**src/rtl/slk_axi_bridge_pkg.sv**
```systemverilog
// Shared types and helpers for the sram-to-AXI3 bridge: FSM state encodings,
// constant AXI field values and the write-strobe decode.
package slk_axi_bridge_pkg;

  typedef enum logic [1:0] {
    R_IDLE = 2'd0,
    R_ADDR = 2'd1,
    R_DATA = 2'd2
  } rd_state_t;

  typedef enum logic [1:0] {
    W_IDLE = 2'd0,
    W_ADDR = 2'd1,
    W_RESP = 2'd2
  } wr_state_t;

  localparam logic [1:0] AXI_BURST_INCR = 2'b01;

  localparam logic [1:0] SIZE_BYTE = 2'd0;
  localparam logic [1:0] SIZE_HALF = 2'd1;

  // Byte lanes touched by a single-beat access of the given size at addr[1:0].
  function automatic logic [3:0] size_to_strb(input logic [1:0] size,
                                              input logic [1:0] addr_lo);
    case (size)
      SIZE_BYTE: return 4'b0001 << addr_lo;
      SIZE_HALF: return 4'b0011 << {addr_lo[1], 1'b0};
      default:   return 4'b1111;
    endcase
  endfunction

endpackage

```
**src/rtl/slk_axi_bridge_rr_arbiter.sv**
```systemverilog
// Per-direction request arbiter: round-robin (RR=1) or fixed priority with
// channel 0 highest (RR=0). idx_o names the winner even when en_i is low.
module slk_axi_bridge_rr_arbiter #(
  parameter int NCH = 3,
  parameter bit RR  = 1'b1,
  localparam int IW = (NCH > 1) ? $clog2(NCH) : 1
) (
  input  logic           clk,
  input  logic           rst,
  input  logic [NCH-1:0] req_i,
  input  logic           en_i,
  output logic [NCH-1:0] gnt_o,
  output logic [IW-1:0]  idx_o
);

  logic [IW-1:0] ptr_q, ptr_d;
  logic          found;
  int            cand;

  // NOTE: every variable written here gets a default first, so no path leaves
  // it unassigned and no latch is inferred.
  always_comb begin
    idx_o = '0;
    found = 1'b0;
    cand  = 0;
    for (int i = 0; i < NCH; i++) begin
      cand = int'(ptr_q) + i;
      if (cand >= NCH) cand = cand - NCH;
      if (!found && req_i[cand]) begin
        found = 1'b1;
        idx_o = IW'(cand);
      end
    end
  end

  assign gnt_o = (en_i && found) ? (NCH'(1) << idx_o) : '0;

  // The pointer only advances on a real grant, so a stalled winner keeps its turn.
  always_comb begin
    ptr_d = ptr_q;
    if (RR && en_i && found) begin
      ptr_d = (idx_o == IW'(NCH - 1)) ? '0 : idx_o + 1'b1;
    end
  end

  // NOTE: state registers use non-blocking assignments so every flop samples
  // pre-edge values regardless of process evaluation order.
  always_ff @(posedge clk) begin
    if (rst) ptr_q <= '0;
    else     ptr_q <= ptr_d;
  end

endmodule

```
**src/rtl/slk_axi_bridge.sv**
```systemverilog
// Bridges NCH sram-like request channels onto one single-beat AXI3 master,
// with one read and one write in flight and read-after-write address blocking.
module slk_axi_bridge
  import slk_axi_bridge_pkg::*;
#(
  parameter int NCH = 3,
  parameter bit RR  = 1'b1,
  localparam int IW = (NCH > 1) ? $clog2(NCH) : 1
) (
  input  logic              clk,
  input  logic              rst,
  // sram-like channels
  input  logic [NCH-1:0]    req_i,
  input  logic [NCH-1:0]    wr_i,
  input  logic [NCH*2-1:0]  size_i,
  input  logic [NCH*32-1:0] addr_i,
  input  logic [NCH*32-1:0] wdata_i,
  output logic [NCH-1:0]    addr_ok_o,
  output logic [NCH-1:0]    data_ok_o,
  output logic [31:0]       rdata_o,
  // AXI read address
  output logic [3:0]        arid_o,
  output logic [31:0]       araddr_o,
  output logic [7:0]        arlen_o,
  output logic [2:0]        arsize_o,
  output logic [1:0]        arburst_o,
  output logic [1:0]        arlock_o,
  output logic [3:0]        arcache_o,
  output logic [2:0]        arprot_o,
  output logic              arvalid_o,
  input  logic              arready_i,
  // AXI read data
  input  logic [3:0]        rid_i,
  input  logic [31:0]       rdata_i,
  input  logic [1:0]        rresp_i,
  input  logic              rlast_i,
  input  logic              rvalid_i,
  output logic              rready_o,
  // AXI write address
  output logic [3:0]        awid_o,
  output logic [31:0]       awaddr_o,
  output logic [7:0]        awlen_o,
  output logic [2:0]        awsize_o,
  output logic [1:0]        awburst_o,
  output logic [1:0]        awlock_o,
  output logic [3:0]        awcache_o,
  output logic [2:0]        awprot_o,
  output logic              awvalid_o,
  input  logic              awready_i,
  // AXI write data
  output logic [3:0]        wid_o,
  output logic [31:0]       wdata_o,
  output logic [3:0]        wstrb_o,
  output logic              wlast_o,
  output logic              wvalid_o,
  input  logic              wready_i,
  // AXI write response
  input  logic [3:0]        bid_i,
  input  logic [1:0]        bresp_i,
  input  logic              bvalid_i,
  output logic              bready_o
);

  logic [31:0] addr_a  [NCH];
  logic [31:0] wdata_a [NCH];
  logic [1:0]  size_a  [NCH];

  for (genvar g = 0; g < NCH; g++) begin : g_unpack
    assign addr_a[g]  = addr_i[g*32 +: 32];
    assign wdata_a[g] = wdata_i[g*32 +: 32];
    assign size_a[g]  = size_i[g*2 +: 2];
  end

  rd_state_t     r_state_q, r_state_d;
  logic [IW-1:0] r_owner_q, r_owner_d;
  logic [31:0]   r_addr_q, r_addr_d;
  logic [1:0]    r_size_q, r_size_d;

  wr_state_t     w_state_q, w_state_d;
  logic [IW-1:0] w_owner_q, w_owner_d;
  logic [31:0]   w_addr_q, w_addr_d;
  logic [1:0]    w_size_q, w_size_d;
  logic [31:0]   w_data_q, w_data_d;
  logic [3:0]    w_strb_q, w_strb_d;
  logic          aw_done_q, aw_done_d;
  logic          w_done_q, w_done_d;

  logic [NCH-1:0] rd_gnt, wr_gnt;
  logic [IW-1:0]  rd_idx, wr_idx;
  logic           rd_hazard, rd_en, wr_en;
  logic           aw_now, w_now;

  // A read to the word the in-flight write targets must wait for its response.
  assign rd_hazard = (w_state_q != W_IDLE) && (addr_a[rd_idx][31:2] == w_addr_q[31:2]);
  assign rd_en     = (r_state_q == R_IDLE) && !rd_hazard;
  assign wr_en     = (w_state_q == W_IDLE);

  slk_axi_bridge_rr_arbiter #(.NCH(NCH), .RR(RR)) u_rd_arb (
    .clk   (clk),
    .rst   (rst),
    .req_i (req_i & ~wr_i),
    .en_i  (rd_en),
    .gnt_o (rd_gnt),
    .idx_o (rd_idx)
  );

  slk_axi_bridge_rr_arbiter #(.NCH(NCH), .RR(RR)) u_wr_arb (
    .clk   (clk),
    .rst   (rst),
    .req_i (req_i & wr_i),
    .en_i  (wr_en),
    .gnt_o (wr_gnt),
    .idx_o (wr_idx)
  );

  assign addr_ok_o = rd_gnt | wr_gnt;

  always_comb begin
    r_state_d = r_state_q;
    r_owner_d = r_owner_q;
    r_addr_d  = r_addr_q;
    r_size_d  = r_size_q;
    case (r_state_q)
      R_IDLE: if (|rd_gnt) begin
        r_state_d = R_ADDR;
        r_owner_d = rd_idx;
        r_addr_d  = addr_a[rd_idx];
        r_size_d  = size_a[rd_idx];
      end
      R_ADDR:  if (arready_i) r_state_d = R_DATA;
      R_DATA:  if (rvalid_i && rlast_i) r_state_d = R_IDLE;
      default: r_state_d = R_IDLE;
    endcase
  end

  // AW and W complete independently; the done flags remember whichever went first.
  assign aw_now = aw_done_q || awready_i;
  assign w_now  = w_done_q || wready_i;

  always_comb begin
    w_state_d = w_state_q;
    w_owner_d = w_owner_q;
    w_addr_d  = w_addr_q;
    w_size_d  = w_size_q;
    w_data_d  = w_data_q;
    w_strb_d  = w_strb_q;
    aw_done_d = aw_done_q;
    w_done_d  = w_done_q;
    case (w_state_q)
      W_IDLE: if (|wr_gnt) begin
        w_state_d = W_ADDR;
        w_owner_d = wr_idx;
        w_addr_d  = addr_a[wr_idx];
        w_size_d  = size_a[wr_idx];
        w_data_d  = wdata_a[wr_idx];
        w_strb_d  = size_to_strb(size_a[wr_idx], addr_a[wr_idx][1:0]);
      end
      W_ADDR: begin
        if (aw_now && w_now) begin
          w_state_d = W_RESP;
          aw_done_d = 1'b0;
          w_done_d  = 1'b0;
        end else begin
          aw_done_d = aw_now;
          w_done_d  = w_now;
        end
      end
      W_RESP:  if (bvalid_i) w_state_d = W_IDLE;
      default: w_state_d = W_IDLE;
    endcase
  end

  // NOTE: the address/data latches are reset too, not just the state, because
  // they drive AXI outputs directly and must read zero out of reset.
  always_ff @(posedge clk) begin
    if (rst) begin
      r_state_q <= R_IDLE;
      r_owner_q <= '0;
      r_addr_q  <= '0;
      r_size_q  <= '0;
      w_state_q <= W_IDLE;
      w_owner_q <= '0;
      w_addr_q  <= '0;
      w_size_q  <= '0;
      w_data_q  <= '0;
      w_strb_q  <= '0;
      aw_done_q <= 1'b0;
      w_done_q  <= 1'b0;
    end else begin
      r_state_q <= r_state_d;
      r_owner_q <= r_owner_d;
      r_addr_q  <= r_addr_d;
      r_size_q  <= r_size_d;
      w_state_q <= w_state_d;
      w_owner_q <= w_owner_d;
      w_addr_q  <= w_addr_d;
      w_size_q  <= w_size_d;
      w_data_q  <= w_data_d;
      w_strb_q  <= w_strb_d;
      aw_done_q <= aw_done_d;
      w_done_q  <= w_done_d;
    end
  end

  always_comb begin
    data_ok_o = '0;
    if (r_state_q == R_DATA && rvalid_i && rlast_i) data_ok_o[r_owner_q] = 1'b1;
    if (w_state_q == W_RESP && bvalid_i)            data_ok_o[w_owner_q] = 1'b1;
  end

  assign rdata_o = rdata_i;

  assign arid_o    = 4'(r_owner_q);
  assign araddr_o  = r_addr_q;
  assign arlen_o   = 8'd0;
  assign arsize_o  = {1'b0, r_size_q};
  assign arburst_o = AXI_BURST_INCR;
  assign arlock_o  = 2'b00;
  assign arcache_o = 4'b0000;
  assign arprot_o  = 3'b000;
  assign arvalid_o = (r_state_q == R_ADDR);
  assign rready_o  = (r_state_q == R_DATA);

  assign awid_o    = 4'(w_owner_q);
  assign awaddr_o  = w_addr_q;
  assign awlen_o   = 8'd0;
  assign awsize_o  = {1'b0, w_size_q};
  assign awburst_o = AXI_BURST_INCR;
  assign awlock_o  = 2'b00;
  assign awcache_o = 4'b0000;
  assign awprot_o  = 3'b000;
  assign awvalid_o = (w_state_q == W_ADDR) && !aw_done_q;

  assign wid_o    = awid_o;
  assign wdata_o  = w_data_q;
  assign wstrb_o  = w_strb_q;
  assign wlast_o  = 1'b1;
  assign wvalid_o = (w_state_q == W_ADDR) && !w_done_q;
  assign bready_o = (w_state_q == W_RESP);

  // Only one transaction per direction is outstanding, so IDs and responses carry no information.
  logic unused_axi;
  assign unused_axi = ^{rid_i, rresp_i, bid_i, bresp_i};

endmodule

```
**config.mk**
```make
export PLATFORM = ihp-sg13g2
export DESIGN_NAME = slk_axi_bridge
export DESIGN_NICKNAME = d
export VERILOG_FILES = /design/src/rtl/slk_axi_bridge_pkg.sv /design/src/rtl/slk_axi_bridge_rr_arbiter.sv /design/src/rtl/slk_axi_bridge.sv
export SDC_FILE = /design/constraint.sdc
export NUM_CORES = 1
export LEC_CHECK = 0
export BUFFER_PORTS_ARGS = -buffer_cell sg13g2_buf_2
export CORE_AREA = 18 18 207 210
export DETAILED_ROUTE_END_ITERATION = 7
export DIE_AREA = 0 0 225 228
export GPL_TIMING_DRIVEN = 0
export PLACE_DENSITY = 0.82
export SYNTH_ARGS = -nofsm -noshare
export SYNTH_HDL_FRONTEND = slang
export SYNTH_SLANG_ARGS = --single-unit
```
**constraint.sdc**
```tcl
create_clock -name clk -period 3.92 [get_ports clk]
set_clock_uncertainty 0.15 [all_clocks]
set_input_delay 1.176 -clock clk [delete_from_list [all_inputs] [get_ports clk]]
set_output_delay 1.176 -clock clk [all_outputs]
set_load 0.02 [all_outputs]
```
==> implementation parameters, run 1 <==
Parameter                              Value

Setup path
  Arrival time reported for the critical path endpoint    3400 ps
  Number of cells on the worst reg-to-reg path    41
  Critical path class    primary input to output pin
  Kind of start point of the critical path    primary input
  Critical R2R Capture    araddr_o[4]
  R2R Setup Slk    -230 ps
  Worst Path Required    2590 ps
  CP max FO    7
  Origin of the critical flop-to-flop path    u_rd_arb.ptr_q[1]
  Endpoint kind of the worst setup timing path    output pin

Timing
  Number of setup violations in the final report    4
  Post-route fraction of the period consumed by the critical path    121%
  Slew Limit Fails    0
  Timing-limited maximum frequency    0.211 GHz
  Unrepaired setup endpoints after global routing    yes
  Final worst setup slack    -810 ps
  Final hold vios    0
  Max-fanout violation count    1
  Clock period minus final worst setup slack    4730 ps
  Rel. slew slack    85.5%
  Slew at the pin with the worst max-slew slack    364 ps
  Final-layout setup total negative slack    -2950 ps

Min path
  Hold worst-path end    wdata_o[20]
  Class of the tightest hold or removal check    flip-flop to flip-flop
  Source of the worst hold timing path    wdata_o[20]
  Worst hold path stage count    2

Yosys
  Avg Synthesized Cell Area    13.7 um^2
  Fraction of post-synthesis cell area in the top cell type by area    36.0%
  Instance count of the mapped netlist    1150
  Synth area leader    sg13g2_dfrbpq_1
  Part of the Yosys area used for sequential elements    36.0%
  Number of distinct library cells after synthesis    32
  Count of synthesis-stage warnings from yosys    1
  Synth top area cells    sg13g2_dfrbpq_1, sg13g2_a21oi_1, sg13g2_nand2_1
  #FFs+latches synth    116
  Netlist area before placement    15800 um^2

CTS
  Hold buffer count at cts    0
  Buffer type at the clock tree root    sg13g2_buf_8
  Maximum count of clock buffers along a single path    3
  H-Tree Level Count    5
  Clock buffers created by TritonCTS    49
  CTS tree    done
  Clock Latency Late Sink    370 ps
  Reg clk slew, reported paths    20 ps
  Total clock sinks    116

Cells and area
  Layout net count    2175
  Ant diodes    0
  Final design area excluding fillers    23800 um^2
  Synthesis-to-layout area growth    50.6%
  Fill cell instance count of the final layout    1746
  Ratio of cells with drive above 1 in the final layout    25.2%

Global routing
  Number of global-route vias before repair    11.5k
  Total routing resource utilization after global routing    16.0%
  Antenna violations before repair    0
  Global-route wire length before repair    90500 um
  Gr ovfl total    0
  Largest net degree at the start of global routing    17

Die
  Die Footprint    51300 um^2
  Die height    228 um
  Well-Tap Cells    0
  Die width    225 um
  Num ports    456
  Row count    50
  Initial core utilization    44.2%
  Core Area    35700 um^2

Power
  Leak pwr    935 nW
  Pwr per Cell Area    194 nW/um^2
  Max IR drop VDD    0.00641 V

Status
  Outcome    finished, violations left
  Violations in the final reports    fanout limit, setup timing

Detailed routing
  Detail Route Metal4 WL    9650 um
  Detailed-route wire length per cell    32.8 um
  Vias post-DR    11.7k
  Number of optimization iterations in the first detailed-route pass    5
  DRC violation count after routing    0
  Antenna-violating nets left    0
  Routed Wire Length    63300 um
  Via-to-Cell Ratio    6.05
  Number of DRC markers after the initial detailed-route iteration    1104
  Metal2 Routed Length    27500 um
  Metal3 layer wire length in the routed design    25900 um

Placed design
  DP Wirelength    48000 um
  Global placer's final weighted congestion    0.685
  Placed standard-cell area    20900 um^2
  Number of I/O port buffers    362

Run
  Max-capacitance violation count    0
## metal layers
| layer | track usage (%) | vias to the layer above | part of all wire [%] |
|---|---|---|---|
| Metal5 | 0.0537 | - | 0.48 |
| Metal2 | 38.4 | 5309 | 43 |
| Metal1 | - | 5306 | - |
| Metal4 | 4.88 | 48 | 15 |
| Metal3 | 23.3 | 1010 | 41 |
## sequential cells by signal, indices dropped and copies added (netlist names)
register / flops
awaddr_o: 32
araddr_o: 32
w_done_q: 1
w_owner_q: 1
w_size_q: 2
w_state_q: 2
u_wr_arb.ptr_q: 2
r_size_q: 2
aw_done_q: 1
r_owner_q: 1
wstrb_o: 4
u_rd_arb.ptr_q: 2
wdata_o: 32
r_state_q: 2
## cells in the mapped netlist, drive strengths merged
cell type / number
buf: 187
nor2b: 109
or3: 2
dfrbpq: 116
nor2: 56
and2: 2
nand3: 2
nand3b: 3
o21ai: 72
a22oi: 33
or2: 1
nand2b: 13
tiehi: 1
nor3: 7
mux2: 72
a221oi: 35
nand4: 8
a21oi: 152
xnor2: 30
a21o: 2
tielo: 1
nand2: 182
and3: 29
nor4: 2
inv: 33
## timing repair
item / CTS / global route
gates resized for setup: 55 / 18
setup buffers: 146 / 14
setup endpoints to repair: 3 / 6
pin swaps: 22 / 9
## worst max-delay path, cell delays in order
cell and delay [ps]:
sg13g2_buf_16 50, sg13g2_nor2b_2 120, sg13g2_buf_1 80, sg13g2_a22oi_1 70, sg13g2_buf_4 110, sg13g2_buf_8 90, sg13g2_buf_16 70, sg13g2_a221oi_1 200
sg13g2_a22oi_1 140, sg13g2_buf_1 110, sg13g2_xnor2_1 130, sg13g2_nand4_1 360, sg13g2_nor4_2 200, sg13g2_buf_2 140, sg13g2_a21o_2 140, sg13g2_o21ai_1 90
sg13g2_buf_2 120
## through the flow
step	hold slack (ps)	util (%)	setup WS, ps	cells	power [W]
2_1_floorplan	126	-	-50.6	1311	0.00236
3_3_place_gp	136	56.8	-706	1673	0.00268
3_5_place_dp	139	58.6	-1100	1762	0.00274
4_1_cts	146	67.2	-555	1968	0.00455
5_1_grt	162	66.6	-890	1929	0.00474
6_report	146	66.6	-810	1929	0.00460
## how the worst max path moves through the flow
stage                   endpoint  slack (ps)     start
finish              addr_ok_o[2]        -810  req_i[0]
global route        addr_ok_o[2]        -890  req_i[0]
CTS                 addr_ok_o[2]        -560  req_i[2]
detailed placement  addr_ok_o[2]       -1100  req_i[0]
global placement    addr_ok_o[2]        -710   wr_i[2]
floorplan           addr_ok_o[0]         -50  req_i[2]
## report_power, final
group / switching [W] / total (W) / internal [W]
Sequential: 0.0000514 / 0.00181 / 0.00176
Clock: 0.000520 / 0.00174 / 0.00122
Combinational: 0.000587 / 0.00105 / 0.000466
## cells by family after synthesis
logic type / count (synthesis) / share of synthesized area [%]
compound gates: 294 / 18.6
xor+xnor: 30 / 2.76
buf+inv: 220 / 12.0
flops: 116 / 36.0
mux: 72 / 8.28
other cells: 2 / 0.0920
simple gates: 416 / 22.3
## cells in the final DEF, fill, tap and decap left out, types with 35 or more instances in the layout
cell type	n
sg13g2_nand2_1	181
sg13g2_mux2_1	72
sg13g2_a21oi_1	150
sg13g2_buf_1	319
sg13g2_a221oi_1	35
sg13g2_tielo	44
sg13g2_tiehi	119
sg13g2_buf_2	382
sg13g2_nor2b_1	104
sg13g2_inv_1	45
sg13g2_o21ai_1	72
sg13g2_buf_8	57
sg13g2_dfrbpq_1	116
sg13g2_nor2_1	56
## area by class of cell
| cell class | count | area [um^2] | area share, % |
|---|---|---|---|
| plain buffers | 185 | 1820 | 7.66 |
| repair buffers | 559 | 5110 | 21.5 |
| flip-flops and latches | 116 | 5680 | 23.9 |
| tie cells | 163 | 1180 | 4.98 |
| inverters | 33 | 180 | 0.756 |
| clock inverters | 12 | 65.3 | 0.275 |
| multi-input cells | 812 | 8210 | 34.6 |
| clock buffers | 49 | 1500 | 6.33 |
No activity file was read; power rests on OpenSTA's default activity.
==> inputs of run 2 (changes only) <==
- CORE_AREA: 18 18 207 210 -> 18 18 197 200
- DIE_AREA: 0 0 225 228 -> 0 0 215 218
- PLACE_DENSITY: 0.82 -> 0.87
- clock period: 3.92 -> 5.2 ns (I/O delays scaled with it)
==> run 2 against run 1 <==
Against the previous run: the flow still finishes with violations (fanout limit, setup timing); non-clock buffer count rose by 69; critical path depth fell by 1; combinational power fell by 16%; hold slack got worse by 3.7 ps; via count rose by 12%; setup slack improved by 550 ps; largest cell class unchanged.
==> implementation parameters, run 2 (synthesized netlist as in run 1, its figures left out) <==
Parameter                              Value

Timing
  Rel. slew slack    86.1% (+0.61 points)
  Post-route fraction of the period consumed by the critical path    105%
  Final-layout setup total negative slack    -1170 ps (+1780 ps)
  Max-fanout violation count    1 (unchanged)
  Slew at the pin with the worst max-slew slack    348 ps (-15.3 ps)
  Number of setup violations in the final report    6 (+2)
  Final hold vios    0 (unchanged)
  Unrepaired setup endpoints after global routing    yes
  Clock period minus final worst setup slack    5460 ps
  Final worst setup slack    -257 ps (+553 ps)
  Worst hold-check slack    142 ps (-3.68 ps)
  Slew Limit Fails    0 (unchanged)
  Timing-limited maximum frequency    0.183 GHz

Global routing
  Antenna violations before repair    0 (unchanged)
  Number of global-route vias before repair    12.0k (+3.5%)
  Largest net degree at the start of global routing    17 (unchanged)
  Gr ovfl total    0 (unchanged)
  Total routing resource utilization after global routing    18.7% (+2.6 points)
  Global-route wire length before repair    95900 um (+5.9%)

CTS
  Clock Latency Late Sink    390 ps (+20 ps)
  Buffer type at the clock tree root    sg13g2_buf_8
  Total clock sinks    116 (unchanged)
  Clock buffers created by TritonCTS    49 (unchanged)
  H-Tree Level Count    5 (unchanged)
  CTS tree    done
  Reg clk slew, reported paths    20 ps (about the same)
  Hold buffer count at cts    0 (unchanged)
  Maximum count of clock buffers along a single path    3 (unchanged)

Cells and area
  Ant diodes    0 (unchanged)
  Leading cell type in the layout, fill and taps excluded    sg13g2_buf_2
  Layout net count    2244 (+3.2%)
  Synthesis-to-layout area growth    54.4%
  Number of cells in the finished layout apart from fillers    1998 (+3.6%)
  Fill cell instance count of the final layout    1217 (-30%)
  Top library cells by usage in the layout, fill and taps aside    sg13g2_buf_2, sg13g2_buf_1, sg13g2_nand2_1
  Ratio of cells with drive above 1 in the final layout    25.1% (-0.12 points)
  Core occupancy in the finished layout    76.8% (+10 points)

Die
  Core Area    31700 um^2 (-11%)
  Num ports    456 (unchanged)
  Die width    215 um (-4.4%)
  Row count    47 (-6.0%)
  Die Footprint    46900 um^2 (-8.6%)
  Die height    218 um (-4.4%)
  Initial core utilization    49.7% (+5.5 points)
  Well-Tap Cells    0 (unchanged)

Placed design
  Number of instances in the placed design    1762 (unchanged)
  Global placer's final weighted congestion    0.686 (+0.16%)
  Post-placement worst setup slack    -537 ps (+566 ps)
  Number of I/O port buffers    362 (unchanged)
  DP Wirelength    48400 um (+0.84%)

Detailed routing
  Number of optimization iterations in the first detailed-route pass    5 (unchanged)
  Detailed-route wire length per cell    37.4 um (+14%)
  Antenna-violating nets left    0 (unchanged)
  DRC violation count after routing    0 (unchanged)
  Via-to-Cell Ratio    6.51 (+7.7%)
  Number of DRC markers after the initial detailed-route iteration    1705 (+54%)
  Vias post-DR    13.0k (+12%)
  Routed Wire Length    74700 um (+18%)

Setup path
  Combined buffer and inverter count along the critical path    7 (-1)
  Worst Path Required    3490 ps (+900 ps)
  Cells along the critical path    buf_16 -> nor2b_2 -> a22oi_1 -> buf_4 -> buf_8 -> buf_8 -> a221oi_1 -> a22oi_1 -> buf_2 -> xnor2_1 -> nand4_1 -> nor4_2 -> buf_2 -> a21o_2 -> o21ai_1 -> buf_2
  Most prevalent standard cell on the critical path    sg13g2_buf_2
  Library cell contributing the largest single delay on the critical path    sg13g2_nand4_1
  Critical path's largest stage delay    250 ps (-110 ps)
  Critical path class    primary input to output pin
  Family with the most delay on the worst path    buffers and inverters
  Kind of start point of the critical path    primary input
  Arrival time reported for the critical path endpoint    3750 ps (+350 ps)
  Endpoint kind of the worst setup timing path    output pin
  CP max FO    8 (+1)

Power
  Net switching power of the design    0.000958 W (-17%)
  Pwr per Cell Area    147 nW/um^2 (-24%)
  Switching fraction of total power    26.8% (+1.6 points)
  Fraction of power consumed by the clock network    37.2% (-0.6 points)
  Combinational share of power    24.5% (+1.6 points)
  Leak pwr    698 nW (-25%)
  Sequential share of power    38.3% (-1.0 points)
  Total internal power    0.00262 W (-24%)
  Max IR drop VDD    0.00721 V (+12%)

Status
  Violations in the final reports    fanout limit, setup timing
  Outcome    finished, violations left

Min path
  Class of the tightest hold or removal check    flip-flop to flip-flop

Run
  Max-capacitance violation count    0 (unchanged)
==> run 2: repair_timing <==
item,CTS,global route
setup buffers,160,63
resized for setup,46,51
pin swaps,22,22
endpoints found under the setup margin,3,6
==> run 2: metrics by stage <==
stage               instance area, um^2  total power (W)
floorplan                         16900          0.00178
global placement                  20200          0.00201
detailed placement                20900          0.00206
CTS                               23900          0.00342
global route                      24400          0.00366
finish                            24400          0.00358
==> run 2: path summary, 6_finish.rpt <==
| kind | cells after the start | end | from | slack (ps) |
|---|---|---|---|---|
| setup / recovery | 16 | addr_ok_o[2] | req_i[0] | -260 |
| setup reg to reg | 43 | araddr_o[19] | u_rd_arb.ptr_q[1] | 470 |
| hold reg to reg | 2 | wdata_o[14] | wdata_o[14] | 140 |
| hold / removal | 2 | wdata_o[14] | wdata_o[14] | 140 |
==> run 2: cell type report <==
class / instances / area (um^2) / share of cell area (%)
Clock buffer: 49 / 1500 / 6.18
Timing Repair Buffer: 628 / 5700 / 23.4
Clock inverter: 12 / 65.3 / 0.268
Buffer: 185 / 1830 / 7.51
Multi-Input combinational cell: 812 / 8210 / 33.7
Tie cell: 163 / 1180 / 4.86
Inverter: 33 / 180 / 0.738
Sequential cell: 116 / 5680 / 23.3
==> run 2: worst min-delay path, cell delays in order, from the launching register on <==
cell             delay, ps
sg13g2_dfrbpq_1        170
sg13g2_nand2_1          30
sg13g2_a21oi_1          50
==> run 2: metal layers <==
layer / vias up / part of all wire (%) / routed length (um) / track usage, %
Metal1: 5443 / - / - / -
Metal2: 5735 / 40 / 29700 / 43.2
Metal3: 1642 / 36 / 27100 / 25.3
Metal4: 196 / 23 / 16900 / 8.46
Metal5: - / 1.4 / 1010 / 0.219
==> run 2: power groups by stage <==
stage          Clock, W  Combinational, W  Sequential, W
3_5_place_dp          0          0.000691        0.00137
6_report        0.00133          0.000877        0.00137
2_1_floorplan         0          0.000371        0.00141
5_1_grt         0.00137          0.000913        0.00137
4_1_cts         0.00129          0.000762        0.00136
3_3_place_gp          0          0.000648        0.00137
==> inputs of run 3 (changes only) <==
- GPL_TIMING_DRIVEN: 0 -> unset
- PLACE_DENSITY: 0.87 -> 0.8
==> run 3 against run 2 <==
Against the previous run: the run ends with fanout limit unresolved; first-iteration DRC count decreased by 56%; critical path type unchanged; design area shrank 11%; via count shrank 24%; core utilization fell by 8.3 points; sequential share of layout area increased by 2.8 points; non-clock buffer count shrank 264; fmax up 5.0%; largest cell class unchanged; die area is the same; combinational power fell by 25%.
==> implementation parameters, run 3 (synthesized netlist as in run 1, its figures left out) <==
Parameter                              Value

Die
  Die height    218 um (unchanged)
  Num ports    456 (unchanged)
  Core Area    31700 um^2 (unchanged)
  Row count    47 (unchanged)
  Well-Tap Cells    0 (unchanged)
  Die width    215 um (unchanged)
  Initial core utilization    49.7% (unchanged)
  Die Footprint    46900 um^2 (unchanged)

Setup path
  Endpoint kind of the worst setup timing path    output pin
  Arrival time reported for the critical path endpoint    3490 ps (-260 ps)
  R2R Setup Slk    1050 ps (+580 ps)
  Kind of start point of the critical path    primary input
  Worst Path Required    3490 ps (about the same)
  CP max FO    8 (unchanged)
  Critical path class    primary input to output pin

CTS
  Clock Latency Late Sink    370 ps (-20 ps)
  H-Tree Level Count    5 (unchanged)
  Total clock sinks    116 (unchanged)
  Clock buffers created by TritonCTS    49 (unchanged)
  Maximum count of clock buffers along a single path    3 (unchanged)
  Reg clk slew, reported paths    20 ps (about the same)
  CTS tree    done
  Buffer type at the clock tree root    sg13g2_buf_8

Run
  Max-capacitance violation count    0 (unchanged)

Cells and area
  Top library cells by usage in the layout, fill and taps aside    sg13g2_buf_2, sg13g2_nand2_1, sg13g2_buf_1
  Fill cell instance count of the final layout    1596 (+31%)
  Layout net count    1980 (-12%)
  Core occupancy in the finished layout    68.4% (-8.3 points)
  Ant diodes    0 (unchanged)
  Number of cells in the finished layout apart from fillers    1734 (-13%)
  Synthesis-to-layout area growth    37.6%
  Leading cell type in the layout, fill and taps excluded    sg13g2_buf_2
  Final design area excluding fillers    21700 um^2 (-11%)
  Ratio of cells with drive above 1 in the final layout    24.7% (-0.39 points)

Detailed routing
  Antenna-violating nets left    0 (unchanged)
  Number of optimization iterations in the first detailed-route pass    5 (unchanged)
  DRC violation count after routing    0 (unchanged)
  Number of DRC markers after the initial detailed-route iteration    745 (-56%)
  Detail Route Metal4 WL    3910 um (-77%)
  Metal2 Routed Length    24200 um (-18%)
  Detailed-route wire length per cell    28.2 um (-25%)
  Vias post-DR    9911 (-24%)
  Routed Wire Length    48900 um (-35%)
  Metal3 layer wire length in the routed design    20800 um (-23%)
  Via-to-Cell Ratio    5.72 (-12%)

Placed design
  Placed standard-cell area    19600 um^2 (-6.3%)
  Number of instances in the placed design    1613 (-8.5%)
  Global placer's final weighted congestion    0.592 (-14%)
  DP Wirelength    38500 um (-20%)
  Number of I/O port buffers    332 (-8.3%)

Global routing
  Antenna violations before repair    0 (unchanged)
  Number of global-route vias before repair    9863 (-17%)
  Largest net degree at the start of global routing    17 (unchanged)
  Global-route wire length before repair    71300 um (-26%)
  Total routing resource utilization after global routing    13.4% (-5.3 points)
  Gr ovfl total    0 (unchanged)

Timing
  Unrepaired setup endpoints after global routing    yes
  Post-route fraction of the period consumed by the critical path    99.9% (-5.0 points)
  Number of setup violations in the final report    0 (-6)
  Rel. slew slack    86.9% (+0.75 points)
  Clock period minus final worst setup slack    5200 ps (-260 ps)
  Slew at the pin with the worst max-slew slack    330 ps (-18.7 ps)
  Max-fanout violation count    1 (unchanged)
  Slew Limit Fails    0 (unchanged)
  Timing-limited maximum frequency    0.192 GHz (+5.0%)
  Final hold vios    0 (unchanged)
  Final-layout setup total negative slack    0 ps (+1170 ps)

Min path
  Class of the tightest hold or removal check    flip-flop to flip-flop

Status
  Violations in the final reports    fanout limit
  Outcome    finished, violations left

Power
  Max IR drop VDD    0.00327 V (-55%)
  Leak pwr    773 nW (+11%)
  Pwr per Cell Area    153 nW/um^2 (+3.8%)
[run 3: power breakdown]
part	switching [W]	internal [W]	total [W]
sequential	0.0000396	0.00133	0.00137
combinational	0.000368	0.000288	0.000656
clock	0.000371	0.000917	0.00129
total	0.000779	0.00253	0.00331
[run 3: critical path: stages]
cell and delay (ps):
sg13g2_buf_16 50, sg13g2_nor2b_2 100, sg13g2_buf_2 80, sg13g2_a22oi_1 120, sg13g2_buf_1 110, sg13g2_buf_4 100, sg13g2_buf_8 90, sg13g2_buf_2 80
sg13g2_a221oi_1 160, sg13g2_a22oi_1 130, sg13g2_xnor2_1 100, sg13g2_nand4_1 140, sg13g2_nor4_2 230, sg13g2_a21o_2 200, sg13g2_o21ai_1 100, sg13g2_buf_2 130
[run 3: worst paths after layout]
path	from	end	depth (start not counted)
worst max-delay path	req_i[0]	addr_ok_o[2]	16
worst min-delay path	wdata_o[16]	wdata_o[16]	2
worst max register to register	u_rd_arb.ptr_q[1]	araddr_o[13]	42
worst min register to register	wdata_o[16]	wdata_o[16]	2
[run 3: area by class of cell]
class                   count  area (um^2)  share of cell area [%]
clock buffers              49         1500                    6.93
clock inverters            12         65.3                   0.301
inverters                  33          180                   0.827
multi-input cells         812         8200                    37.8
flip-flops and latches    116         5680                    26.2
tie cells                 163         1180                    5.45
repair buffers            549         4890                    22.5
[run 3: per-layer routing]
metal	vias to the layer above	share of wire (%)	track usage, %
Metal5	-	0.031	0
Metal2	4548	49	32.9
Metal4	4	8.0	1.89
Metal3	463	42	20.2
Metal1	4896	-	-
[run 3: what timing repair did]
action / in CTS / in global routing
hold buffers: 0 / 0
setup buffers: 52 / 19
endpoints found under the setup margin: 3 / 4
gates resized for setup: 3 / 22
pin swaps: 15 / 21
[run 3: per-stage QoR]
step / power, W / hold WS, ps / worst slack, ps
floorplan: 0.00178 / 126 / 442
global placement: 0.00197 / 136 / -15.1
detailed placement: 0.00198 / 140 / -45.9
CTS: 0.00329 / 147 / 0.759
global route: 0.00343 / 159 / -128
finish: 0.00331 / 147 / 3.10
